This design was run with a modified .lib file in place of the original IHP SG13G2 PDK's. Gate delays, capacitances and power were changed (see the excerpt below), so these are not the results of the original IHP SG13G2. The PDK's .lef, .gds and wire RC files are unchanged.

$ cat config.mk
export PLATFORM = ihp-sg13g2
export DESIGN_NAME = ex_stage
export DESIGN_NICKNAME = d
export VERILOG_FILES = /design/src/rtl/ex_stage_pkg.sv /design/src/rtl/ex_stage_alu.sv /design/src/rtl/ex_stage_ex_reg.sv /design/src/rtl/ex_stage.sv
export SDC_FILE = /design/constraint.sdc
export NUM_CORES = 1
export LEC_CHECK = 0
export BUFFER_PORTS_ARGS = -buffer_cell sg13g2_buf_1
export CAP_MARGIN = 20
export CORE_MARGIN = 24
export CORE_UTILIZATION = 49
export CTS_CLUSTER_DIAMETER = 60
export CTS_CLUSTER_SIZE = 5
export DETAILED_ROUTE_END_ITERATION = 10
export GPL_ROUTABILITY_DRIVEN = 0
export LIB_FILES = /design/modified/sg13g2_stdcell_typ_1p20V_25C.lib
export PLACE_DENSITY = 0.71
export SETUP_SLACK_MARGIN = 0.4
export SLEW_MARGIN = 5
export SYNTH_ARGS = -nofsm -noshare
export SYNTH_HDL_FRONTEND = slang
export SYNTH_HIERARCHICAL = 1
export SYNTH_SLANG_ARGS = --single-unit
$ cat constraint.sdc
create_clock -name clk -period 12.8 [get_ports clk]
set_clock_uncertainty 0.05 [all_clocks]
set_input_delay 1.92 -clock clk [delete_from_list [all_inputs] [get_ports clk]]
set_output_delay 1.92 -clock clk [all_outputs]
set_load 0.05 [all_outputs]
$ cat src/rtl/ex_stage_pkg.sv
// Shared encodings for the execute stage: ALU ops, memory/control ops,
// exception codes and the active-low enable levels.
package ex_stage_pkg;

  localparam logic [3:0] ALU_OP_NOP  = 4'd0;
  localparam logic [3:0] ALU_OP_AND  = 4'd1;
  localparam logic [3:0] ALU_OP_OR   = 4'd2;
  localparam logic [3:0] ALU_OP_XOR  = 4'd3;
  localparam logic [3:0] ALU_OP_ADDS = 4'd4;
  localparam logic [3:0] ALU_OP_ADDU = 4'd5;
  localparam logic [3:0] ALU_OP_SUBS = 4'd6;
  localparam logic [3:0] ALU_OP_SUBU = 4'd7;
  localparam logic [3:0] ALU_OP_SHRL = 4'd8;
  localparam logic [3:0] ALU_OP_SHLL = 4'd9;

  localparam logic [1:0] MEM_OP_NOP = 2'd0;
  localparam logic [1:0] MEM_OP_LDW = 2'd1;
  localparam logic [1:0] MEM_OP_STW = 2'd2;

  localparam logic [1:0] CTRL_OP_NOP  = 2'd0;
  localparam logic [1:0] CTRL_OP_WRCR = 2'd1;
  localparam logic [1:0] CTRL_OP_EXRT = 2'd2;

  localparam logic [2:0] ISA_EXP_NO_EXP     = 3'd0;
  localparam logic [2:0] ISA_EXP_EXT_INT    = 3'd1;
  localparam logic [2:0] ISA_EXP_UNDEF_INSN = 3'd2;
  localparam logic [2:0] ISA_EXP_OVERFLOW   = 3'd3;
  localparam logic [2:0] ISA_EXP_MISS_ALIGN = 3'd4;
  localparam logic [2:0] ISA_EXP_TRAP       = 3'd5;
  localparam logic [2:0] ISA_EXP_PRV_VIO    = 3'd6;

  localparam logic ENABLE_  = 1'b0;
  localparam logic DISABLE_ = 1'b1;

endpackage

$ cat src/rtl/ex_stage_alu.sv
// Combinational ALU with signed-overflow detection for ADDS/SUBS only.
module ex_stage_alu
  import ex_stage_pkg::*;
#(
  parameter int DATA_W = 32
) (
  input  logic [3:0]        op_i,
  input  logic [DATA_W-1:0] in_0_i,
  input  logic [DATA_W-1:0] in_1_i,
  output logic [DATA_W-1:0] out_o,
  output logic              overflow_o
);

  localparam int SHAMT_W = $clog2(DATA_W);
  localparam int MSB     = DATA_W - 1;

  logic [SHAMT_W-1:0] shamt;
  assign shamt = in_1_i[SHAMT_W-1:0];

  always_comb begin
    out_o = '0;
    unique case (op_i)
      ALU_OP_NOP:                out_o = in_0_i;
      ALU_OP_AND:                out_o = in_0_i & in_1_i;
      ALU_OP_OR:                 out_o = in_0_i | in_1_i;
      ALU_OP_XOR:                out_o = in_0_i ^ in_1_i;
      ALU_OP_ADDS, ALU_OP_ADDU:  out_o = in_0_i + in_1_i;
      ALU_OP_SUBS, ALU_OP_SUBU:  out_o = in_0_i - in_1_i;
      ALU_OP_SHRL:               out_o = in_0_i >> shamt;
      ALU_OP_SHLL:               out_o = in_0_i << shamt;
      default:                   out_o = '0;
    endcase
  end

  // Overflow is judged on sign bits only; unsigned variants never trap.
  always_comb begin
    overflow_o = 1'b0;
    if (op_i == ALU_OP_ADDS) begin
      overflow_o = (in_0_i[MSB] == in_1_i[MSB]) && (out_o[MSB] != in_0_i[MSB]);
    end else if (op_i == ALU_OP_SUBS) begin
      overflow_o = (in_0_i[MSB] != in_1_i[MSB]) && (out_o[MSB] != in_0_i[MSB]);
    end
  end

endmodule

$ cat src/rtl/ex_stage_ex_reg.sv
// EX/MEM pipeline register: resolves the exception code and squashes side
// effects (memory, control, GPR write) of excepting or invalid entries.
module ex_stage_ex_reg
  import ex_stage_pkg::*;
#(
  parameter int DATA_W = 32,
  parameter int PC_W   = 30,
  parameter int REG_AW = 5
) (
  input  logic              clk_i,
  input  logic              reset_i,
  input  logic              stall_i,
  input  logic              flush_i,
  input  logic              int_detect_i,
  input  logic [DATA_W-1:0] alu_out_i,
  input  logic              overflow_i,
  input  logic [PC_W-1:0]   id_pc_i,
  input  logic              id_en_i,
  input  logic              id_br_flag_i,
  input  logic [1:0]        id_mem_op_i,
  input  logic [DATA_W-1:0] id_mem_wr_data_i,
  input  logic [1:0]        id_ctrl_op_i,
  input  logic [REG_AW-1:0] id_dst_addr_i,
  input  logic              id_gpr_we_i,
  input  logic [2:0]        id_exp_code_i,
  output logic [PC_W-1:0]   ex_pc_o,
  output logic              ex_en_o,
  output logic              ex_br_flag_o,
  output logic [1:0]        ex_mem_op_o,
  output logic [DATA_W-1:0] ex_mem_wr_data_o,
  output logic [1:0]        ex_ctrl_op_o,
  output logic [REG_AW-1:0] ex_dst_addr_o,
  output logic              ex_gpr_we_o,
  output logic [2:0]        ex_exp_code_o,
  output logic [DATA_W-1:0] ex_out_o
);

  logic [PC_W-1:0]   pc_q, pc_d;
  logic              en_q, en_d;
  logic              br_flag_q, br_flag_d;
  logic [1:0]        mem_op_q, mem_op_d;
  logic [DATA_W-1:0] mem_wr_data_q, mem_wr_data_d;
  logic [1:0]        ctrl_op_q, ctrl_op_d;
  logic [REG_AW-1:0] dst_addr_q, dst_addr_d;
  logic              gpr_we_q, gpr_we_d;
  logic [2:0]        exp_code_q, exp_code_d;
  logic [DATA_W-1:0] out_q, out_d;

  logic [2:0] exp_res;
  logic       squash;

  always_comb begin
    exp_res = ISA_EXP_NO_EXP;
    if (id_en_i) begin
      if (int_detect_i)                         exp_res = ISA_EXP_EXT_INT;
      else if (id_exp_code_i != ISA_EXP_NO_EXP) exp_res = id_exp_code_i;
      else if (overflow_i)                      exp_res = ISA_EXP_OVERFLOW;
    end
  end

  assign squash = !id_en_i || (exp_res != ISA_EXP_NO_EXP);

  // Update order: reset > stall (hold everything) > flush (bubble) > load.
  always_comb begin
    pc_d          = pc_q;
    en_d          = en_q;
    br_flag_d     = br_flag_q;
    mem_op_d      = mem_op_q;
    mem_wr_data_d = mem_wr_data_q;
    ctrl_op_d     = ctrl_op_q;
    dst_addr_d    = dst_addr_q;
    gpr_we_d      = gpr_we_q;
    exp_code_d    = exp_code_q;
    out_d         = out_q;
    if (reset_i || (!stall_i && flush_i)) begin
      pc_d          = '0;
      en_d          = 1'b0;
      br_flag_d     = 1'b0;
      mem_op_d      = MEM_OP_NOP;
      mem_wr_data_d = '0;
      ctrl_op_d     = CTRL_OP_NOP;
      dst_addr_d    = '0;
      gpr_we_d      = DISABLE_;
      exp_code_d    = ISA_EXP_NO_EXP;
      out_d         = '0;
    end else if (!stall_i) begin
      pc_d          = id_pc_i;
      en_d          = id_en_i;
      br_flag_d     = id_br_flag_i;
      mem_wr_data_d = id_mem_wr_data_i;
      dst_addr_d    = id_dst_addr_i;
      out_d         = alu_out_i;
      exp_code_d    = exp_res;
      mem_op_d      = squash ? MEM_OP_NOP  : id_mem_op_i;
      ctrl_op_d     = squash ? CTRL_OP_NOP : id_ctrl_op_i;
      gpr_we_d      = squash ? DISABLE_    : id_gpr_we_i;
    end
  end

  always_ff @(posedge clk_i) begin
    pc_q          <= pc_d;
    en_q          <= en_d;
    br_flag_q     <= br_flag_d;
    mem_op_q      <= mem_op_d;
    mem_wr_data_q <= mem_wr_data_d;
    ctrl_op_q     <= ctrl_op_d;
    dst_addr_q    <= dst_addr_d;
    gpr_we_q      <= gpr_we_d;
    exp_code_q    <= exp_code_d;
    out_q         <= out_d;
  end

  assign ex_pc_o          = pc_q;
  assign ex_en_o          = en_q;
  assign ex_br_flag_o     = br_flag_q;
  assign ex_mem_op_o      = mem_op_q;
  assign ex_mem_wr_data_o = mem_wr_data_q;
  assign ex_ctrl_op_o     = ctrl_op_q;
  assign ex_dst_addr_o    = dst_addr_q;
  assign ex_gpr_we_o      = gpr_we_q;
  assign ex_exp_code_o    = exp_code_q;
  assign ex_out_o         = out_q;

endmodule

$ cat src/rtl/ex_stage.sv
// Execute stage top: ALU result is forwarded to decode combinationally and
// registered into EX/MEM one cycle later.
module ex_stage
  import ex_stage_pkg::*;
#(
  parameter int DATA_W = 32,
  parameter int PC_W   = 30,
  parameter int REG_AW = 5
) (
  input  logic              clk,
  input  logic              reset,
  input  logic              stall,
  input  logic              flush,
  input  logic              int_detect,
  input  logic [PC_W-1:0]   id_pc,
  input  logic              id_en,
  input  logic [3:0]        id_alu_op,
  input  logic [DATA_W-1:0] id_alu_in_0,
  input  logic [DATA_W-1:0] id_alu_in_1,
  input  logic              id_br_flag,
  input  logic [1:0]        id_mem_op,
  input  logic [DATA_W-1:0] id_mem_wr_data,
  input  logic [1:0]        id_ctrl_op,
  input  logic [REG_AW-1:0] id_dst_addr,
  input  logic              id_gpr_we_,
  input  logic [2:0]        id_exp_code,
  output logic [DATA_W-1:0] fwd_data,
  output logic [PC_W-1:0]   ex_pc,
  output logic              ex_en,
  output logic              ex_br_flag,
  output logic [1:0]        ex_mem_op,
  output logic [DATA_W-1:0] ex_mem_wr_data,
  output logic [1:0]        ex_ctrl_op,
  output logic [REG_AW-1:0] ex_dst_addr,
  output logic              ex_gpr_we_,
  output logic [2:0]        ex_exp_code,
  output logic [DATA_W-1:0] ex_out
);

  logic [DATA_W-1:0] alu_out;
  logic              alu_overflow;

  ex_stage_alu #(.DATA_W(DATA_W)) u_alu (
    .op_i       (id_alu_op),
    .in_0_i     (id_alu_in_0),
    .in_1_i     (id_alu_in_1),
    .out_o      (alu_out),
    .overflow_o (alu_overflow)
  );

  assign fwd_data = alu_out;

  ex_stage_ex_reg #(.DATA_W(DATA_W), .PC_W(PC_W), .REG_AW(REG_AW)) u_ex_reg (
    .clk_i            (clk),
    .reset_i          (reset),
    .stall_i          (stall),
    .flush_i          (flush),
    .int_detect_i     (int_detect),
    .alu_out_i        (alu_out),
    .overflow_i       (alu_overflow),
    .id_pc_i          (id_pc),
    .id_en_i          (id_en),
    .id_br_flag_i     (id_br_flag),
    .id_mem_op_i      (id_mem_op),
    .id_mem_wr_data_i (id_mem_wr_data),
    .id_ctrl_op_i     (id_ctrl_op),
    .id_dst_addr_i    (id_dst_addr),
    .id_gpr_we_i      (id_gpr_we_),
    .id_exp_code_i    (id_exp_code),
    .ex_pc_o          (ex_pc),
    .ex_en_o          (ex_en),
    .ex_br_flag_o     (ex_br_flag),
    .ex_mem_op_o      (ex_mem_op),
    .ex_mem_wr_data_o (ex_mem_wr_data),
    .ex_ctrl_op_o     (ex_ctrl_op),
    .ex_dst_addr_o    (ex_dst_addr),
    .ex_gpr_we_o      (ex_gpr_we_),
    .ex_exp_code_o    (ex_exp_code),
    .ex_out_o         (ex_out)
  );

endmodule

$ cat ihp-sg13g2_excerpts/config.mk
# Some lines of ihp-sg13g2/config.mk
# A value set with ?= is a default, which the design's own settings replace.
export DONT_USE_CELLS += \
sg13g2_lgcp_1 \
sg13g2_sighold \
sg13g2_slgcp_1 \
sg13g2_dfrbp_2
export MIN_ROUTING_LAYER    ?= Metal2
export MAX_ROUTING_LAYER    ?= Metal5
$ cat ihp-sg13g2_excerpts/tech.lef
# Some lines of ihp-sg13g2/lef/sg13g2_tech.lef
LAYER Metal2
  TYPE ROUTING ;
  DIRECTION VERTICAL ;
  PITCH 0.48 ;
  WIDTH 0.20 ;
END Metal2
LAYER Metal3
  TYPE ROUTING ;
  DIRECTION HORIZONTAL ;
  PITCH 0.42 ;
  WIDTH 0.20 ;
END Metal3
LAYER Metal4
  TYPE ROUTING ;
  DIRECTION VERTICAL ;
  PITCH 0.48 ;
  WIDTH 0.20 ;
END Metal4
LAYER Metal5
  TYPE ROUTING ;
  DIRECTION HORIZONTAL ;
  PITCH 0.42 ;
  WIDTH 0.20 ;
END Metal5
# Some lines of ihp-sg13g2/lef/sg13g2_stdcell.lef
SITE CoreSite
  CLASS CORE ;
  SIZE 0.48 BY 3.78 ;
END CoreSite
$ cat ihp-sg13g2_excerpts/setRC.tcl
# Some lines of ihp-sg13g2/setRC.tcl
# Resistance in kohm and capacitance in pF, per um of wire. Final timing uses extracted values instead.
set_layer_rc -layer Metal2 -resistance 2.53519E-03 -capacitance 1.69121E-04
set_layer_rc -layer Metal3 -resistance 1.54329E-03 -capacitance 1.82832E-04
set_layer_rc -layer Metal4 -resistance 6.31424E-04 -capacitance 1.66454E-04
set_layer_rc -layer Metal5 -resistance 6.84051E-04 -capacitance 8.57431E-05
set_wire_rc -signal -resistance 2.07259E-03 -capacitance 1.73072E-04
set_wire_rc -clock -resistance 2.48603E-03 -capacitance 1.44812E-04
$ cat ihp-sg13g2_excerpts/modified/cells.lib
/* Modified .lib (not the original IHP SG13G2 values) */
/* An excerpt, not the whole library; the values are the modified ones that the flow read. It holds,
   for a selection of cell families, the type with the most instances after synthesis of the first
   run. It also covers part of the worst setup path after layout of the first run. Delay tables are
   given for some arcs of that path, cut to the rows and columns near its slews and loads. Where
   several tables fit an arc's edges, the slowest sets its delay; tables that set no delay on this
   path are left out. Further tables are examples, with their first few index points only.
   Everything else is left out. */
/* /design/modified/sg13g2_stdcell_typ_1p20V_25C.lib (modified) */
library (sg13g2_stdcell_typ_1p20V_25C) {
  delay_model : table_lookup;
  capacitive_load_unit (1,pf);
  leakage_power_unit : "1pW";
  time_unit : "1ns";
  voltage_unit : "1V";
  input_threshold_pct_fall : 50;
  input_threshold_pct_rise : 50;
  nom_voltage : 1.2;
  output_threshold_pct_fall : 50;
  output_threshold_pct_rise : 50;
  slew_lower_threshold_pct_fall : 20;
  slew_lower_threshold_pct_rise : 20;
  slew_upper_threshold_pct_fall : 80;
  slew_upper_threshold_pct_rise : 80;
  power_lut_template (POWER_7x7ds1) {
    variable_1 : input_transition_time;
    variable_2 : total_output_net_capacitance;
  }
  lu_table_template (TIMING_DELAY_7x7ds1) {
    variable_1 : input_net_transition;
    variable_2 : total_output_net_capacitance;
  }
  power_lut_template (passive_POWER_7x1ds1) {
    variable_1 : input_transition_time;
  }
  cell (sg13g2_a21oi_1) {
    area : 9.072;
    cell_leakage_power : 162.557;
    pin (Y) {
      direction : "output";
      function : "!((A1*A2)+B1)";
    }
    pin (A1) {
      direction : "input";
      capacitance : 0.00259197;
    }
    pin (A2) {
      direction : "input";
      capacitance : 0.00262256;
    }
    pin (B1) {
      direction : "input";
      capacitance : 0.00247533;
    }
  }
  cell (sg13g2_a22oi_1) {
    area : 10.8486;
    pin (Y) {
      direction : "output";
      function : "!((A1*A2)+(B1*B2))";
      timing () {
        related_pin : "A2";
        timing_sense : negative_unate;
        timing_type : combinational;
        when : "(A1 * B1)";
        cell_rise (TIMING_DELAY_7x7ds1) {
          index_1 ("0.0966, 0.174");
          index_2 ("0.001, 0.0234");
          values ( \
            "0.12344, 0.305034", \
            "0.148832, 0.343316" \
          );
        }
      }
    }
    pin (A1) {
      direction : "input";
      capacitance : 0.0026691;
    }
    pin (A2) {
      direction : "input";
      capacitance : 0.00266229;
    }
    pin (B1) {
      direction : "input";
      capacitance : 0.00261257;
    }
    pin (B2) {
      direction : "input";
      capacitance : 0.00259324;
    }
  }
  cell (sg13g2_and2_1) {
    area : 9.072;
    cell_leakage_power : 238.065;
    pin (X) {
      direction : "output";
      function : "(A*B)";
      timing () {
        related_pin : "A";
        timing_sense : positive_unate;
        timing_type : combinational;
        cell_rise (TIMING_DELAY_7x7ds1) {
          index_1 ("0.0186, 0.0966");
          index_2 ("0.001, 0.0234");
          values ( \
            "0.0967943, 0.19722", \
            "0.143791, 0.245638" \
          );
        }
      }
    }
    pin (A) {
      direction : "input";
      capacitance : 0.00180522;
    }
    pin (B) {
      direction : "input";
      capacitance : 0.00180065;
    }
  }
  cell (sg13g2_buf_1) {
    area : 7.2576;
    cell_leakage_power : 135.69;
    pin (X) {
      direction : "output";
      function : "A";
      timing () {
        related_pin : "A";
        timing_sense : positive_unate;
        timing_type : combinational;
        cell_fall (TIMING_DELAY_7x7ds1) {
          index_1 ("0.0186, 0.0966");
          index_2 ("0.0234, 0.039, 0.0648");
          values ( \
            "0.174783, 0.231294, 0.324272", \
            "0.23026, 0.286878, 0.379931" \
          );
        }
      }
    }
    pin (A) {
      direction : "input";
      capacitance : 0.0024671;
    }
  }
  cell (sg13g2_dfrbpq_1) {
    area : 48.9888;
    cell_leakage_power : 643.25;
    pin (Q) {
      direction : "output";
      function : "IQ";
      timing () {
        related_pin : "CLK";
        timing_sense : non_unate;
        timing_type : rising_edge;
        cell_rise (TIMING_DELAY_7x7ds1) {
          index_1 ("0.0186, 0.0966");
          index_2 ("0.001, 0.0234, 0.039");
          values ( \
            "0.173506, 0.245927, 0.294008", \
            "0.21521, 0.288269, 0.336479" \
          );
        }
      }
    }
    pin (CLK) {
      direction : "input";
      capacitance : 0.00290816;
      internal_power () {
        rise_power (passive_POWER_7x1ds1) {
          index_1 ("0.0186, 0.0966");
          values ( \
            "0.00817463, 0.00788877" \
          );
        }
      }
    }
    pin (D) {
      direction : "input";
      capacitance : 0.0014906;
    }
    pin (RESET_B) {
      direction : "input";
      capacitance : 0.00534099;
    }
    ff (IQ,IQN) {
      clear : "RESET_B'";
      clocked_on : "CLK";
      next_state : "D";
    }
  }
  cell (sg13g2_inv_1) {
    area : 5.4432;
    cell_leakage_power : 139.237;
    pin (Y) {
      direction : "output";
      function : "!(A)";
      timing () {
        related_pin : "A";
        timing_sense : negative_unate;
        timing_type : combinational;
        cell_rise (TIMING_DELAY_7x7ds1) {
          index_1 ("0.0186, 0.0966, 0.174");
          index_2 ("0.001, 0.0234");
          values ( \
            "0.0205647, 0.0848969", \
            "0.0398334, 0.127379", \
            "0.0494593, 0.16103" \
          );
        }
      }
    }
    pin (A) {
      direction : "input";
      capacitance : 0.00298215;
    }
  }
  cell (sg13g2_mux2_1) {
    area : 18.144;
    cell_leakage_power : 327.631;
    pin (X) {
      direction : "output";
      function : "(!S*A0)+(S*A1)";
      timing () {
        related_pin : "A0";
        timing_sense : positive_unate;
        timing_type : combinational;
        cell_rise (TIMING_DELAY_7x7ds1) {
          index_1 ("0.0186, 0.0966");
          index_2 ("0.001, 0.0234");
          values ( \
            "0.12131, 0.229746", \
            "0.17584, 0.284787" \
          );
        }
      }
      internal_power () {
        related_pin : "S";
        rise_power (POWER_7x7ds1) {
          index_1 ("0.0186, 0.0966, 0.174");
          index_2 ("0.001, 0.0234, 0.039");
          values ( \
            "0.00717065, 0.00747132, 0.00749305", \
            "0.00709849, 0.00738392, 0.00743005", \
            "0.00707384, 0.00730334, 0.007352" \
          );
        }
      }
    }
    pin (A0) {
      direction : "input";
      capacitance : 0.00205761;
    }
    pin (A1) {
      direction : "input";
      capacitance : 0.00213461;
    }
    pin (S) {
      direction : "input";
      capacitance : 0.00373723;
    }
  }
  cell (sg13g2_nand2_1) {
    area : 7.2576;
    cell_leakage_power : 84.4954;
    pin (Y) {
      direction : "output";
      function : "!(A*B)";
    }
    pin (A) {
      direction : "input";
      capacitance : 0.00222217;
    }
    pin (B) {
      direction : "input";
      capacitance : 0.00229315;
    }
  }
  cell (sg13g2_nand4_1) {
    area : 10.8864;
    pin (Y) {
      direction : "output";
      function : "!(A*B*C*D)";
      timing () {
        related_pin : "C";
        timing_sense : negative_unate;
        timing_type : combinational;
        cell_fall (TIMING_DELAY_7x7ds1) {
          index_1 ("0.3294, 0.6408, 1.263");
          index_2 ("0.0234, 0.039");
          values ( \
            "0.575986, 0.78009", \
            "0.703696, 0.925776", \
            "0.903584, 1.16621" \
          );
        }
      }
    }
    pin (A) {
      direction : "input";
      capacitance : 0.00221069;
    }
    pin (B) {
      direction : "input";
      capacitance : 0.00231796;
    }
    pin (C) {
      direction : "input";
      capacitance : 0.00233238;
    }
    pin (D) {
      direction : "input";
      capacitance : 0.00230949;
    }
  }
  cell (sg13g2_nor2_1) {
    area : 7.2576;
    cell_leakage_power : 138.482;
    pin (Y) {
      direction : "output";
      function : "!(A+B)";
      internal_power () {
        related_pin : "B";
        rise_power (POWER_7x7ds1) {
          index_1 ("0.0186, 0.0966");
          index_2 ("0.001, 0.0234");
          values ( \
            "0.00261938, 0.0031093", \
            "0.00252156, 0.00281228" \
          );
        }
      }
    }
    pin (A) {
      direction : "input";
      capacitance : 0.00215888;
    }
    pin (B) {
      direction : "input";
      capacitance : 0.00207253;
    }
  }
  cell (sg13g2_nor4_2) {
    area : 21.7728;
    pin (Y) {
      direction : "output";
      function : "!(A+B+C+D)";
      timing () {
        related_pin : "A";
        timing_sense : negative_unate;
        timing_type : combinational;
        cell_rise (TIMING_DELAY_7x7ds1) {
          index_1 ("0.0966, 0.174");
          index_2 ("0.001, 0.0468");
          values ( \
            "0.240522, 0.725331", \
            "0.269833, 0.759711" \
          );
        }
      }
    }
    pin (A) {
      direction : "input";
      capacitance : 0.0040888;
    }
    pin (B) {
      direction : "input";
      capacitance : 0.00405918;
    }
    pin (C) {
      direction : "input";
      capacitance : 0.00402716;
    }
    pin (D) {
      direction : "input";
      capacitance : 0.00392912;
    }
  }
  cell (sg13g2_o21ai_1) {
    area : 9.072;
    cell_leakage_power : 131.706;
    pin (Y) {
      direction : "output";
      function : "!((A1+A2)*B1)";
      timing () {
        related_pin : "A2";
        timing_sense : negative_unate;
        timing_type : combinational;
        cell_rise (TIMING_DELAY_7x7ds1) {
          index_1 ("0.0186, 0.0966");
          index_2 ("0.0234, 0.039, 0.0648");
          values ( \
            "0.235837, 0.352872, 0.546208", \
            "0.274671, 0.39209, 0.585555" \
          );
        }
      }
    }
    pin (A1) {
      direction : "input";
      capacitance : 0.00360756;
    }
    pin (A2) {
      direction : "input";
      capacitance : 0.00357444;
    }
    pin (B1) {
      direction : "input";
      capacitance : 0.0034343;
    }
  }
  cell (sg13g2_or2_1) {
    area : 9.072;
    cell_leakage_power : 222.896;
    pin (X) {
      direction : "output";
      function : "(A+B)";
    }
    pin (A) {
      direction : "input";
      capacitance : 0.001975;
    }
    pin (B) {
      direction : "input";
      capacitance : 0.0018377;
    }
  }
  cell (sg13g2_or3_2) {
    area : 14.5152;
    pin (X) {
      direction : "output";
      function : "(A+B+C)";
      timing () {
        related_pin : "B";
        timing_sense : positive_unate;
        timing_type : combinational;
        cell_fall (TIMING_DELAY_7x7ds1) {
          index_1 ("0.0186, 0.0966, 0.174");
          index_2 ("0.001, 0.0468, 0.078");
          values ( \
            "0.254736, 0.397518, 0.461297", \
            "0.299792, 0.443089, 0.507647", \
            "0.33687, 0.481152, 0.54571" \
          );
        }
      }
    }
    pin (A) {
      direction : "input";
      capacitance : 0.00206855;
    }
    pin (B) {
      direction : "input";
      capacitance : 0.00201723;
    }
    pin (C) {
      direction : "input";
      capacitance : 0.00191737;
    }
  }
  cell (sg13g2_tiehi) {
    area : 7.2576;
    cell_leakage_power : 101.035;
    pin (L_HI) {
      direction : "output";
      function : "1";
    }
  }
  cell (sg13g2_xnor2_1) {
    area : 14.5152;
    cell_leakage_power : 346.685;
    pin (Y) {
      direction : "output";
      function : "!(A^B)";
      timing () {
        related_pin : "B";
        timing_sense : positive_unate;
        timing_type : combinational;
        when : "A";
        cell_fall (TIMING_DELAY_7x7ds1) {
          index_1 ("0.3294, 0.6408");
          index_2 ("0.001, 0.0234");
          values ( \
            "0.170011, 0.277215", \
            "0.214412, 0.326027" \
          );
        }
      }
    }
    pin (A) {
      direction : "input";
      capacitance : 0.00489096;
    }
    pin (B) {
      direction : "input";
      capacitance : 0.00442683;
    }
  }
}
# results with the modified .lib
# ---- After elaboration in Yosys (flattened, before gate mapping)
# Index checks and enable logic that the tools add are counted.
dict set report word_totals {
  ff_bits 109
  input_bits 150
  out_inout_bits 141
}
dict set report classes {
  n_mux 10
  n_bitwise 3
  add_sub_neg 2
  n_shift 2
  reduce_logical 12
  n_eq_ne 12
}
# cell n
set op_table {}
lappend op_table {{$pmux 32 s8} 1}
lappend op_table {{$add 32x32->32} 1}
lappend op_table {{$and 32x32->32} 1}
lappend op_table {{$or 32x32->32} 1}
lappend op_table {{$shl 32x5->32} 1}
lappend op_table {{$shr 32x5->32} 1}
lappend op_table {{$sub 32x32->32} 1}
lappend op_table {{$xor 32x32->32} 1}
lappend op_table {{$eq 4x3->1 const B} 4}
lappend op_table {{$mux 3} 3}
lappend op_table {{$eq 4x2->1 const B} 2}
lappend op_table {{$eq 4x4->1 const B} 2}
lappend op_table {{$mux 2} 3}
lappend op_table {{$reduce_bool 3->1} 2}
lappend op_table {{$eq 4x1->1 const B} 1}
lappend op_table {{$logic_not 4->1} 1}
lappend op_table {{$reduce_or 2->1} 2}
lappend op_table {{$logic_and 1x1->1} 3}
lappend op_table {{$mux 1} 3}
lappend op_table {{$logic_not 1->1} 2}
lappend op_table {{$logic_or 1x1->1} 2}
lappend op_table {{$ne 1x1->1} 2}
lappend op_table {{$eq 1x1->1} 1}

# ---- Depth between registers and ports, before layout
# Gate-level depths: netlist of the first run.
dict set report logic_depth {
  ltp_word 14
  depth_mapped 24
}

# ---- Hierarchy
# The synthesis of the first run kept the hierarchy.
# module seq_area_each_um2 area_each_um2 cells_per_inst n_inst
set by_module_without_submodules {}
lappend by_module_without_submodules {ex_stage_alu 0.0 12537.8 1239 1}
lappend by_module_without_submodules {ex_stage_ex_reg 5339.8 8808.9 484 1}

# ---- Worst setup path after synthesis of the first run
# Ideal clock, no wire load.
dict set report synth_timing {
  path_kind {input-to-output}
  startpoint {input id_alu_in_1[3]}
  endpoint {output fwd_data[30]}
  cell_stages 21
  path_slack_ns 4.551
  t_required_ns 10.830
  path_buffers 6
  arrival_ns 6.279
  cell_sequence {buf_4 -> nor4_2 -> buf_2 -> and4_1 -> buf_1 -> nand4_1 -> buf_2 -> or4_1 -> buf_1 -> and2_1 -> o21ai_1 -> a22oi_1 -> buf_2 -> or3_1 -> a22oi_1 -> or3_2 -> a21o_1 -> a21oi_1 -> nor3_2 -> or4_1 -> nand4_1}
}
dict set report synth_between {
  elab_chain_cells 2
}
# element line_no
set synth_lines {}
lappend synth_lines {{start, declared} ex_stage.sv:19} ;# input logic [DATA_W-1:0] id_alu_in_1,
lappend synth_lines {{$sub 32x32->32, or another cell as far along} ex_stage_alu.sv:28} ;# ALU_OP_SUBS, ALU_OP_SUBU: out_o = in_0_i - in_1_i;
lappend synth_lines {{$pmux 32 s8 (*)} ex_stage_alu.sv:22} ;# unique case (op_i)
lappend synth_lines {{end, declared} ex_stage.sv:27} ;# output logic [DATA_W-1:0] fwd_data,
# Mark *: on every way between the ends. The rest lies on a longest branch, timed or not.

# ---- Worst setup path after layout of the first run
dict set report layout_timing {
  startpoint {input id_alu_in_1[4]}
  endpoint {output fwd_data[31]}
}
# Same word-level chain as after synthesis.

# ---- Use of the excerpt's cells after synthesis of the first run
# cell_type n total_area_um2
set synth_cells_by_type {}
lappend synth_cells_by_type {nor2_1 281 2039.4}
lappend synth_cells_by_type {a21oi_1 196 1778.1}
lappend synth_cells_by_type {o21ai_1 163 1478.7}
lappend synth_cells_by_type {buf_1 119 863.7}
lappend synth_cells_by_type {and2_1 114 1034.2}
lappend synth_cells_by_type {dfrbpq_1 109 5339.8}
lappend synth_cells_by_type {mux2_1 103 1868.8}
lappend synth_cells_by_type {nand2_1 97 704.0}
lappend synth_cells_by_type {xnor2_1 62 899.9}
lappend synth_cells_by_type {inv_1 59 321.1}
lappend synth_cells_by_type {a22oi_1 41 444.8}
lappend synth_cells_by_type {nand4_1 25 272.2}
lappend synth_cells_by_type {or2_1 16 145.2}
lappend synth_cells_by_type {nor4_2 7 152.4}
lappend synth_cells_by_type {or3_2 1 14.5}
lappend synth_cells_by_type {tiehi 1 7.3}
lappend synth_cells_by_type {{other types (24)} 329 3982.6}
lappend synth_cells_by_type {total 1723 21346.7}

# ---- Slew, load and delay along the final worst setup path of the first run
# Extracted parasitics: loads include the wires, and delays are computed at the effective capacitance, not at the whole load.
dict set report layout_path_start {
  path_kind {input-to-output}
  input_arrival_ns 1.9200
}
# cell_type pins edges wire_delay_in_ns input_transition_ns fanout load_cap_pF cell_delay_ns out_arrival_ns
set layout_path_arcs {}
lappend layout_path_arcs {buf_1 {A to X} {fall to fall} 0.0000 0.0001 8 0.0296 0.1837 2.1038}
lappend layout_path_arcs {nor4_2 {A to Y} {fall to rise} 0.0003 0.1572 6 0.0263 0.5331 2.6372}
lappend layout_path_arcs {nand4_1 {B to Y} {rise to fall} 0.0006 0.4830 7 0.0321 0.7801 3.4178}
lappend layout_path_arcs {nor4_2 {D to Y} {fall to rise} 0.0008 0.6628 6 0.0283 0.7049 4.1235}
lappend layout_path_arcs {nand4_1 {C to Y} {rise to fall} 0.0006 0.6459 6 0.0257 0.7375 4.8616}
lappend layout_path_arcs {nor2_2 {B to Y} {fall to rise} 0.0003 0.5706 2 0.0085 0.2560 5.1180}
lappend layout_path_arcs {a221oi_1 {A2 to Y} {rise to fall} 0.0001 0.2255 1 0.0032 0.1835 5.3015}
lappend layout_path_arcs {a22oi_1 {A2 to Y} {fall to rise} 0.0000 0.1239 6 0.0178 0.2723 5.5739}
lappend layout_path_arcs {nor3_1 {A to Y} {rise to fall} 0.0001 0.2468 1 0.0030 0.1725 5.7465}
lappend layout_path_arcs {or3_1 {B to X} {fall to fall} 0.0000 0.1154 3 0.0116 0.3096 6.0561}
lappend layout_path_arcs {or3_2 {B to X} {fall to fall} 0.0002 0.0942 3 0.0126 0.3346 6.3909}
lappend layout_path_arcs {a21oi_2 {A2 to Y} {fall to rise} 0.0002 0.0864 2 0.0082 0.1306 6.5217}
lappend layout_path_arcs {or4_1 {A to X} {rise to rise} 0.0001 0.1060 1 0.0047 0.1975 6.7192}
lappend layout_path_arcs {nand4_1 {D to Y} {rise to fall} 0.0000 0.0534 3 0.0183 0.3726 7.0919}
lappend layout_path_arcs {xnor2_1 {B to Y} {fall to fall} 0.0004 0.3691 1 0.0057 0.1982 7.2905}
lappend layout_path_arcs {o21ai_1 {A2 to Y} {fall to rise} 0.0000 0.0891 2 0.0333 0.3446 7.6351}
lappend layout_path_arcs {buf_1 {A to X} {rise to rise} 0.0015 0.3923 1 0.0539 0.4804 8.1170}
dict set report layout_path_end {
  arrival_ns 8.1179
  t_required_ns 10.8300
  path_slack_ns 2.7121
}

# results with the modified .lib
==> summary.txt, run 1 <==
========================================================================================
Status                                                                      finished with violations
Failing checks                                                              max-fanout violations
Gr busiest metal                                                                  Metal2
Clock sink count                                                                     109
Wire length of the first global-routing pass                                     91.6 mm
Post-cts sizing count                                                                  0
Share of Yosys cell area claimed by the top area cell type                         0.250
Dominant cell by count in the synthesized netlist                                 nor2_1
GR Metal4 Demand/Resource                                                        0.00397
Depth of the CTS H-tree                                                                4
Number of storage elements in the synthesis netlist                                  109
Clock slew seen by the registers of the worst setup and hold paths                 60 ps
Initial standard-cell utilization of the core                                      0.502
Critical path class                                                               in2out
Detailed Route WL                                                                61.3 mm
Aggregate negative setup slack                                                      0 ps
Clock period minus final worst setup slack                                      10090 ps
Type of the tightest min-delay check                                             reg2reg
Cell with the largest stage delay on the worst path                              nand4_1
Final number of hold-violating endpoints                                               0
Number of buffer and inverter instances along the worst setup path                     2
Number of search-and-repair iterations in the first detailed-routing pass              5
Vias                                                                               13600
Final clock period utilization by the worst path                                   0.788
Placed cell count                                                                   2126
Maximum clock insertion buffer count                                                   2
Transition at the pin with the smallest max-transition slack                      765 ps
Arrival time of data at the critical path endpoint                               8120 ps
Overall global routing resource usage                                              0.119
Residual overflow from global routing                                                  0
Critical path fanouts, max                                                             8
Share of final-layout standard cells stronger than drive strength 1               0.0294
Final instance count without filler cells                                           2146
Reported max-cap violation count                                                       0
Synth cell count leaders                                                    281 x nor2_1, 196 x a21oi_1, 163 x o21ai_1
Via density per instance                                                            6.32
Pin count of the biggest net entering global routing                                  17
Post-synthesis average cell area                                                12.4 um2
Endpoint kind of the worst setup timing path                                  output pin
Pins over their fanout limit                                                           1
Chip Width                                                                        257 um
Number of fill cells                                                                2483
Cell repeated most along the worst path                                          nand4_1
Post-synth cell types                                                                 40
Chip height                                                                       257 um
LEAKAGE                                                                          1990 nW
DR WL/cell                                                                       28.6 um
Number of buffers inserted to repair setup after CTS                                   0
Half-perimeter wire length after placement                                       52.5 mm
Yosys warns                                                                            5
Sequential-to-total area share from yosys stat                                     0.250
Diode insertion count for antenna repair                                               0
Net switching power of the design                                               0.313 mW
Total clock buffers created by CTS                                                    17
Area of the die                                                               0.0659 mm2
Number of cells produced by synthesis                                               1723
Part of the total power dissipated in sequential elements                          0.396
Post-synth design cell area                                                   0.0213 mm2
Slew Limit Headroom                                                                0.695
Via count of the first global-routing pass                                         13100
Dominant register cell in the synthesized netlist                               dfrbpq_1
Metal2 usage                                                                       0.283
Top area cells in the synthesized netlist                                   dfrbpq_1 25%, nor2_1 9.6%, mux2_1 8.8%, a21oi_1 8.3%, o21ai_1 6.9%
Post-DRT Antenna Nets                                                                  0
Placement Rows                                                                        54
Metal3 track demand over resource                                                  0.198
Crit-path max cell delay                                                          780 ps
Number of buffer cells added on primary ports                                        290
Worst Setup Start Kind                                                         input pin
Worst-path cell chain                                                       buf_1 > nor4_2 > nand4_1 > nor4_2 > nand4_1 > nor2_2 > a221oi_1 > a22oi_1 > nor3_1 > or3_1 > or3_2 > a21oi_2 > or4_1 > nand4_1 > xnor2_1 > o21ai_1 > buf_1
Count of final setup violators                                                         0
Area overhead of the layout relative to synthesis                                  15.9%
Post-CTS Hold Fix Bufs                                                                 0
Unrepaired setup endpoints after global routing                                       no
Well tap count                                                                         0
Total DRC errors in the routed layout                                                  0
Antenna violations before repair                                                       0
Maximum clock frequency                                                       0.0991 GHz
Clock network power share                                                          0.268
Clock tree from TritonCTS                                                           done
Logic pwr share                                                                    0.336
Internal power                                                                  0.583 mW
Cell at the root of the clock tree                                                 buf_8
Final Max Tran Viols                                                                   0
Yosys top cell by area                                                          dfrbpq_1
Core outline area                                                             0.0425 mm2
Power Density                                                                36.3 mW/mm2
Clock latency reported for the late side of the worst-skew pair                   540 ps
Initial detailed-routing violation count                                            1229
Ports placed on the boundary                                                         291
Peak supply drop                                                                0.864 mV
CP Data Required Time                                                           10830 ps
Switching portion of total power                                                   0.348
Cell type group with the largest total delay on the critical path           simple AND/OR/NAND/NOR gates
Nets                                                                                2295
========================================================================================
## logic make-up after synthesis
group,count (synthesis),share of synthesized area
other,1,0.000340
AOI/OAI and AO/OA,470,0.219
xor gates and xnor gates,97,0.0660
buffers and inverters,219,0.0830
DFF,109,0.250
muxes,104,0.0893
and+or+nand+nor,723,0.292
## worst min-delay path, stage by stage (launching register included)
cell	delay [ps]
dfrbpq_1	210
nand3_1	70
o21ai_1	60
## registers in the layout, summed over array words and instances, names as in the netlist, 2 cells and up
signal,cells
u_ex_reg/ex_out_o,32
u_ex_reg/ex_ctrl_op_o,2
u_ex_reg/ex_dst_addr_o,5
u_ex_reg/ex_pc_o,30
u_ex_reg/ex_mem_op_o,2
u_ex_reg/ex_mem_wr_data_o,32
u_ex_reg/ex_exp_code_o,3
## layout by cell type (no fill, tap or decap), types with 25 or more instances in the layout
cell        n
nor2_2     31
nor3_1     44
a21oi_1   196
a221oi_1   43
o21ai_1   163
nand4_1    25
dfrbpq_1  109
buf_1     454
and2_1    114
xnor2_1    62
xor2_1     35
nand3_1    29
nor2_1    281
inv_1      62
mux2_1    103
a22oi_1    41
tiehi     109
nand2_1    97
a21o_1     26
## path summary, 6_finish.rpt
check	depth (start not counted)	slack [ps]	end	start
worst max-delay path	17	2710	fwd_data[31]	id_alu_in_1[4]
worst min-delay path	2	330	u_ex_reg/ex_exp_code_o[0]	u_ex_reg/ex_exp_code_o[0]
worst max register to register	3	12010	u_ex_reg/ex_pc_o[24]	u_ex_reg/ex_pc_o[24]
worst min register to register	2	330	u_ex_reg/ex_exp_code_o[0]	u_ex_reg/ex_exp_code_o[0]
## per-stage QoR
stage	instance area (um2)	setup slack [ps]	utilization	hold slack, ps	power [mW]
2_1_floorplan	22100	4550	-	472	0.574
3_3_place_gp	24000	3040	0.564	295	0.654
3_5_place_dp	24000	2820	0.564	308	0.658
4_1_cts	24800	2810	0.582	327	0.899
5_1_grt	24800	2000	0.582	357	0.943
6_report	24800	2710	0.582	328	0.898
## power groups by stage
stage | Sequential [mW] | Clock (mW) | Combinational (mW)
5_1_grt | 0.356 | 0.258 | 0.329
3_5_place_dp | 0.362 | 0 | 0.296
6_report | 0.355 | 0.241 | 0.302
3_3_place_gp | 0.361 | 0 | 0.293
4_1_cts | 0.355 | 0.246 | 0.298
2_1_floorplan | 0.385 | 0 | 0.189
## final cells by class
type	count	area [um2]	area share
clock inverter	3	16.3	0.000660
timing repair buffer	454	3290	0.133
sequential	109	5340	0.216
multi-input combinational	1394	14200	0.575
tie	109	791	0.0320
clock buffer	17	749	0.0303
inverter	60	328	0.0133
## metal layers
metal / wire length (um) / vias up
Metal1: - / 6735
Metal2: 28900 / 6261
Metal3: 28700 / 540
Metal4: 3360 / 26
Metal5: 315 / -
Power figures use the tool's default switching activity.
==> run 2: changes to the inputs <==
--- a/config.mk
+++ b/config.mk
@@ -5,6 +5,7 @@
 export SDC_FILE = /design/constraint.sdc
 export NUM_CORES = 1
 export LEC_CHECK = 0
+export ABC_AREA = 1
 export BUFFER_PORTS_ARGS = -buffer_cell sg13g2_buf_1
 export CAP_MARGIN = 20
 export CORE_MARGIN = 24
@@ -14,7 +15,7 @@
 export DETAILED_ROUTE_END_ITERATION = 10
 export GPL_ROUTABILITY_DRIVEN = 0
 export LIB_FILES = /design/modified/sg13g2_stdcell_typ_1p20V_25C.lib
-export PLACE_DENSITY = 0.71
+export PLACE_DENSITY = 0.72
 export SETUP_SLACK_MARGIN = 0.4
 export SLEW_MARGIN = 5
 export SYNTH_ARGS = -nofsm -noshare
==> constraint.sdc (replaced) <==
create_clock -name clk -period 10.5 [get_ports clk]
set_clock_uncertainty 0.05 [all_clocks]
set_input_delay 1.575 -clock clk [delete_from_list [all_inputs] [get_ports clk]]
set_output_delay 1.575 -clock clk [all_outputs]
set_load 0.05 [all_outputs]
# results with the modified .lib
==> run 2 against run 1 <==
  * The flow still finishes with violations (max-fanout violations)
  * Critical path depth increased by 23
  * Clock power grew 22%
  * Area after synthesis decreased by 8.7%
  * Hold slack improved by 7.6 ps
  * Count of clock-buffer cells in the layout unchanged
  * Sequential share of layout area grew 1.6 points
  * Largest power group unchanged
==> summary.txt, run 2 <==
========================================================================================
Most frequent standard cell in the layout excluding fill and tap cells             buf_1
Dominant cell by count in the synthesized netlist                                nand2_1
Half-perimeter wire length after placement                                       52.9 mm   +0.74%
Diode insertion count for antenna repair                                               0   unchanged
Reported max-cap violation count                                                       0   unchanged
Clock tree from TritonCTS                                                           done
Final clock period utilization by the worst path                                   0.890
Pin count of the biggest net entering global routing                                  17   unchanged
Power Density                                                                45.3 mW/mm2   +25%
Post-CTS Hold Fix Bufs                                                                 0   unchanged
Placed cell count                                                                   2140   +0.66%
Clock latency reported for the late side of the worst-skew pair                   540 ps   about the same
Pins over their fanout limit                                                           1   unchanged
LEAKAGE                                                                          1750 nW   -12%
Endpoint kind of the worst setup timing path                                  output pin
Number of search-and-repair iterations in the first detailed-routing pass              5   unchanged
Chip Width                                                                        247 um   -3.6%
Residual overflow from global routing                                                  0   unchanged
Antenna violations before repair                                                       0   unchanged
Number of buffers inserted to repair setup after CTS                                   0   unchanged
Clock sink count                                                                     109   unchanged
Post-synth design cell area                                                   0.0195 mm2   -8.7%
Post-DRT Antenna Nets                                                                  0   unchanged
Number of buffer cells added on primary ports                                        290   unchanged
Initial detailed-routing violation count                                            1066   -13%
Top area cells in the synthesized netlist                                   dfrbpq_1 27%, nand2_1 15%, o21ai_1 14%, a21oi_1 7.8%, nor2_1 5.0%
Clock period minus final worst setup slack                                       9340 ps
Synth cell count leaders                                                    412 x nand2_1, 297 x o21ai_1, 167 x a21oi_1
Depth of the CTS H-tree                                                                4   unchanged
Final number of hold-violating endpoints                                               0   unchanged
Clock slew seen by the registers of the worst setup and hold paths                 60 ps   about the same
DR WL/cell                                                                       28.2 um   -1.3%
Core outline area                                                             0.0392 mm2   -7.9%
Worst Setup Start Kind                                                         input pin
Post-synth cell types                                                                 37   -7.5%
Post-cts sizing count                                                                  0   unchanged
Maximum clock frequency                                                        0.107 GHz
Initial standard-cell utilization of the core                                      0.498   -0.00441
Most frequent cells in the layout                                           436 x buf_1, 412 x nand2_1, 297 x o21ai_1, 167 x a21oi_1, 144 x inv_1
Chip height                                                                       247 um   -3.6%
Cell with the largest stage delay on the worst path                                buf_1
Yosys top cell by area                                                          dfrbpq_1
Aggregate negative setup slack                                                      0 ps   unchanged
Fraction of the mapped netlist area in compound gates                              0.283   +0.0643
Sum of routed wire segments on Metal2                                            27.5 mm   -4.8%
Wire length on Metal4                                                            5.27 mm   +57%
Share of final-layout standard cells stronger than drive strength 1               0.0468   +0.0174
Detailed Route WL                                                                60.9 mm   -0.62%
Total clock buffers created by CTS                                                    17   unchanged
Mux share of post-synthesis cell area                                             0.0102   -0.0791
Sequential-to-total area share from yosys stat                                     0.274   +0.0239
Peak supply drop                                                                 1.72 mV   +99%
Yosys warns                                                                            5   unchanged
Cell at the root of the clock tree                                                 buf_8
Xor and xnor fraction of the mapped netlist area                                  0.0432   -0.0227
Slew Limit Headroom                                                                0.721   +0.0259
Final instance count without filler cells                                           2160   +0.65%
Main combinational cell family by area after synthesis                      simple AND/OR/NAND/NOR gates
Failing checks                                                              max-fanout violations
Dominant register cell in the synthesized netlist                               dfrbpq_1
Count of final setup violators                                                         0   unchanged
Placement Rows                                                                        52   -3.7%
Type of the tightest min-delay check                                             reg2reg
Nets                                                                                2309   +0.61%
Crit-path max cell delay                                                          420 ps   -360 ps
Transition at the pin with the smallest max-transition slack                      700 ps   -64.8 ps
Area of the die                                                               0.0612 mm2   -7.1%
Number of cells produced by synthesis                                               1709   -0.81%
Area overhead of the layout relative to synthesis                                  18.2%
Arrival time of data at the critical path endpoint                               7720 ps   -400 ps
Critical path fanouts, max                                                             8   unchanged
Final Max Tran Viols                                                                   0   unchanged
Share of Yosys cell area claimed by the top area cell type                         0.274   +0.0239
Overall global routing resource usage                                              0.127   +0.00768
DR WL Metal3                                                                     28.0 mm   -2.4%
Simple-gate share of the synthesized area                                          0.285   -0.00790
Number of storage elements in the synthesis netlist                                  109   unchanged
Status                                                                      finished with violations
Via density per instance                                                            6.19   -2.0%
Ports placed on the boundary                                                         291   unchanged
Maximum clock insertion buffer count                                                   2   unchanged
Post-layout util                                                                   0.588   +0.00608
Well tap count                                                                         0   unchanged
Total DRC errors in the routed layout                                                  0   unchanged
Critical path class                                                               in2out
Wire length of the first global-routing pass                                     89.1 mm   -2.7%
Via count of the first global-routing pass                                         12600   -3.7%
Post-synthesis average cell area                                                11.4 um2   -8.0%
Unrepaired setup endpoints after global routing                                       no
CP Data Required Time                                                            8880 ps   -1950 ps
Vias                                                                               13400   -1.4%
Cell repeated most along the worst path                                          a21oi_1
========================================================================================
==> run 2: stage by stage <==
step,total power [mW],cell area [um2],setup WS (ps),hold WS (ps)
floorplan,0.657,20300,2580,461
global placement,0.744,22300,1610,307
detailed placement,0.749,22300,1310,316
CTS,1.04,23000,1280,336
global route,1.09,23000,532,359
finish,1.04,23000,1160,336
==> run 2: layer usage <==
metal | share of wire | track usage
Metal3 | 0.46 | 0.209
Metal2 | 0.45 | 0.297
Metal4 | 0.087 | 0.0114
Metal5 | 0.0019 | 0
==> run 2: power breakdown <==
group | switching [mW] | internal (mW)
clock | 0.128 | 0.166
combinational | 0.233 | 0.0799
sequential | 0.00540 | 0.429
==> run 2: worst max-delay path: cells and delay by family <==
kind | cells | cell delay [ps]
AND/OR/NAND/NOR | 16 | 2610
AO/OA/AOI/OAI | 15 | 2480
buffers and inverters | 7 | 830
XOR/XNOR | 2 | 220
==> run 2: cells by family after synthesis <==
group                     after synthesis
other                                   1
buffers and inverters                 264
DFF                                   109
xor gates and xnor gates               58
AOI/OAI and AO/OA                     558
muxes                                  11
and+or+nand+nor                       708
==> run 2: cell type report <==
| cell class | count | area, um2 |
|---|---|---|
| fill | 2387 | 16100 |
| clock inverter | 3 | 16.3 |
| sequential | 109 | 5340 |
| multi-input combinational | 1335 | 12100 |
| timing repair buffer | 436 | 3160 |
| clock buffer | 17 | 749 |
| tie | 109 | 791 |
| inverter | 151 | 865 |
==> run 2: path summary, 6_finish.rpt <==
path	slack [ps]	startpoint	to	depth (start not counted)
max	1160	id_alu_op[3]	fwd_data[28]	40
min	340	u_ex_reg/ex_ctrl_op_o[1]	u_ex_reg/ex_ctrl_op_o[1]	2
max reg2reg	9800	u_ex_reg/ex_exp_code_o[0]	u_ex_reg/ex_exp_code_o[0]	2
min reg2reg	340	u_ex_reg/ex_ctrl_op_o[1]	u_ex_reg/ex_ctrl_op_o[1]	2
==> run 3: changes to the inputs <==
--- a/config.mk
+++ b/config.mk
@@ -15,7 +15,7 @@
 export DETAILED_ROUTE_END_ITERATION = 10
 export GPL_ROUTABILITY_DRIVEN = 0
 export LIB_FILES = /design/modified/sg13g2_stdcell_typ_1p20V_25C.lib
-export PLACE_DENSITY = 0.72
+export PLACE_DENSITY_LB_ADDON = 0.05
 export SETUP_SLACK_MARGIN = 0.4
 export SLEW_MARGIN = 5
 export SYNTH_ARGS = -nofsm -noshare
# results with the modified .lib
==> run 3 against run 2 <==
  * The run still ends with max-fanout violations unresolved
  * Cell area is essentially flat
  * Setup slack lost 16 ps
  * Non-clock buffer count is 2 higher
  * Clock power rose by 1%
  * Routed wire length is 2.9% higher
  * Die area stayed put
  * Sequential cell count did not move
  * Hold slack got worse by 7.7 ps
  * Critical path type unchanged
  * Largest power group unchanged
  * Highest routed layer unchanged
==> summary.txt, run 3 (synthesized netlist as in run 2, its figures left out) <==
========================================================================================
Via density per instance                                                            6.12   -1.2%
Logic pwr share                                                                    0.302   +0.002
Final number of hold-violating endpoints                                               0   unchanged
Post-layout util                                                                   0.589   about the same
Total DRC errors in the routed layout                                                  0   unchanged
Internal power                                                                  0.675 mW   about the same
Well tap count                                                                         0   unchanged
Critical path class                                                               in2out
Aggregate negative setup slack                                                      0 ps   unchanged
Slew Limit Headroom                                                                0.733   +0.0123
Share of final-layout standard cells stronger than drive strength 1               0.0467   about the same
Via count of the first global-routing pass                                         12500   -0.71%
Clock slew seen by the registers of the worst setup and hold paths                 60 ps   about the same
Net switching power of the design                                               0.373 mW   +1.9%
Area of the die                                                               0.0612 mm2   unchanged
LEAKAGE                                                                          1730 nW   -0.97%
Post-CTS Hold Fix Bufs                                                                 0   unchanged
Power Density                                                                45.6 mW/mm2   +0.61%
Diode insertion count for antenna repair                                               0   unchanged
Part of the total power dissipated in sequential elements                          0.414   -0.003
Placement Rows                                                                        52   unchanged
Maximum clock insertion buffer count                                                   2   unchanged
Endpoint kind of the worst setup timing path                                  output pin
Number of buffers inserted to repair setup after CTS                                   0   unchanged
Cell at the root of the clock tree                                                 buf_8
Initial detailed-routing violation count                                            1239   +16%
Critical path fanouts, max                                                             8   unchanged
Highest metal layer used by the detailed router                                   Metal5
Number of buffer and inverter instances along the worst setup path                     8   +1
Number of buffer cells added on primary ports                                        290   unchanged
Core outline area                                                             0.0392 mm2   unchanged
Wire length on Metal4                                                            5.03 mm   -4.6%
Type of the tightest min-delay check                                             reg2reg
Count of final setup violators                                                         0   unchanged
Clock latency reported for the late side of the worst-skew pair                   550 ps   about the same
Unrepaired setup endpoints after global routing                                       no
Final Max Tran Viols                                                                   0   unchanged
Ports placed on the boundary                                                         291   unchanged
Clock sink count                                                                     109   unchanged
Initial standard-cell utilization of the core                                      0.498   unchanged
DR WL/cell                                                                       29.0 um   +2.8%
Maximum clock frequency                                                        0.107 GHz   -0.17%
Chip height                                                                       247 um   unchanged
Number of search-and-repair iterations in the first detailed-routing pass              5   unchanged
Worst Setup Start Kind                                                         input pin
Peak supply drop                                                                 1.87 mV   +8.8%
Final clock period utilization by the worst path                                   0.891   +0.00150
Clock tree from TritonCTS                                                           done
Number of fill cells                                                                2423   +1.5%
Post-DRT Antenna Nets                                                                  0   unchanged
Arrival time of data at the critical path endpoint                               7730 ps   about the same
Clock network power share                                                          0.285   +0.002
Area overhead of the layout relative to synthesis                                  18.3%   about the same
Depth of the CTS H-tree                                                                4   unchanged
CP Data Required Time                                                            8880 ps   about the same
Half-perimeter wire length after placement                                       54.7 mm   +3.4%
Sum of routed wire segments on Metal2                                            28.2 mm   +2.3%
Transition at the pin with the smallest max-transition slack                      670 ps   -30.8 ps
Nets                                                                                2311   +0.087%
Reported max-cap violation count                                                       0   unchanged
Cell repeated most along the worst path                                           nor3_2
Most frequent cells in the layout                                           438 x buf_1, 412 x nand2_1, 297 x o21ai_1, 167 x a21oi_1, 144 x inv_1
DR WL Metal3                                                                     29.2 mm   +4.2%
Pins over their fanout limit                                                           1   unchanged
Wire length of the first global-routing pass                                     91.6 mm   +2.8%
Total clock buffers created by CTS                                                    17   unchanged
Residual overflow from global routing                                                  0   unchanged
Most frequent standard cell in the layout excluding fill and tap cells             buf_1
Cell with the largest stage delay on the worst path                              nand3_1
Vias                                                                               13200   -1.1%
Failing checks                                                              max-fanout violations
Cell type group with the largest total delay on the critical path           simple AND/OR/NAND/NOR gates
Pin count of the biggest net entering global routing                                  17   unchanged
Chip Width                                                                        247 um   unchanged
Post-cts sizing count                                                                  0   unchanged
Antenna violations before repair                                                       0   unchanged
Overall global routing resource usage                                              0.131   +0.00429
Detailed Route WL                                                                62.7 mm   +2.9%
Switching portion of total power                                                   0.355   +0.00421
Crit-path max cell delay                                                          540 ps   +120 ps
Clock period minus final worst setup slack                                       9360 ps   +15.8 ps
Status                                                                      finished with violations
========================================================================================
==> run 3: changes by cell type in the layout (fill, tap and decap cells not counted) <==
| cell | change |
|---|---|
| buf_1 | +2 |
==> run 3: layout make-up <==
| type | instances | area, um2 | area share |
|---|---|---|---|
| tie | 109 | 791 | 0.0343 |
| timing repair buffer | 438 | 3180 | 0.138 |
| clock buffer | 17 | 749 | 0.0325 |
| inverter | 151 | 865 | 0.0376 |
| multi-input combinational | 1335 | 12100 | 0.525 |
| sequential | 109 | 5340 | 0.232 |
| clock inverter | 3 | 16.3 | 0.000709 |
==> run 3: power groups by stage <==
stage               clock, mW  sequential, mW  combinational (mW)
floorplan                   0           0.471               0.186
global placement            0           0.441               0.308
detailed placement          0           0.442               0.310
CTS                     0.303           0.434               0.312
global route            0.318           0.435               0.346
finish                  0.299           0.435               0.317
==> run 3: routing by layer <==
metal / global-route usage / vias up
Metal4: 0.00387 / 27
Metal1: - / 6534
Metal3: 0.221 / 641
Metal2: 0.308 / 6027
Metal5: 0.00101 / -
==> run 3: worst paths after layout <==
check / cells after the start / slack [ps] / startpoint / to
setup / recovery: 35 / 1140 / id_alu_in_1[0] / fwd_data[31]
hold / removal: 2 / 330 / u_ex_reg/ex_pc_o[16] / u_ex_reg/ex_pc_o[16]
setup reg to reg: 2 / 9810 / u_ex_reg/ex_pc_o[6] / u_ex_reg/ex_pc_o[6]
hold reg to reg: 2 / 330 / u_ex_reg/ex_pc_o[16] / u_ex_reg/ex_pc_o[16]
==> run 3: tightest hold or removal path, cell delays in order (launching register included) <==
cell	delay [ps]
dfrbpq_1	210
nand2_1	50
a21oi_1	80
==> run 3: stage by stage <==
stage	hold WS, ps	std cells	setup WS [ps]	instance area [um2]	total power [mW]
floorplan	461	1817	2580	20300	0.657
global placement	300	2142	1440	22300	0.750
detailed placement	311	2142	1260	22300	0.752
CTS	329	2162	1250	23000	1.05
global route	348	2162	499	23000	1.10
finish	328	2162	1140	23000	1.05
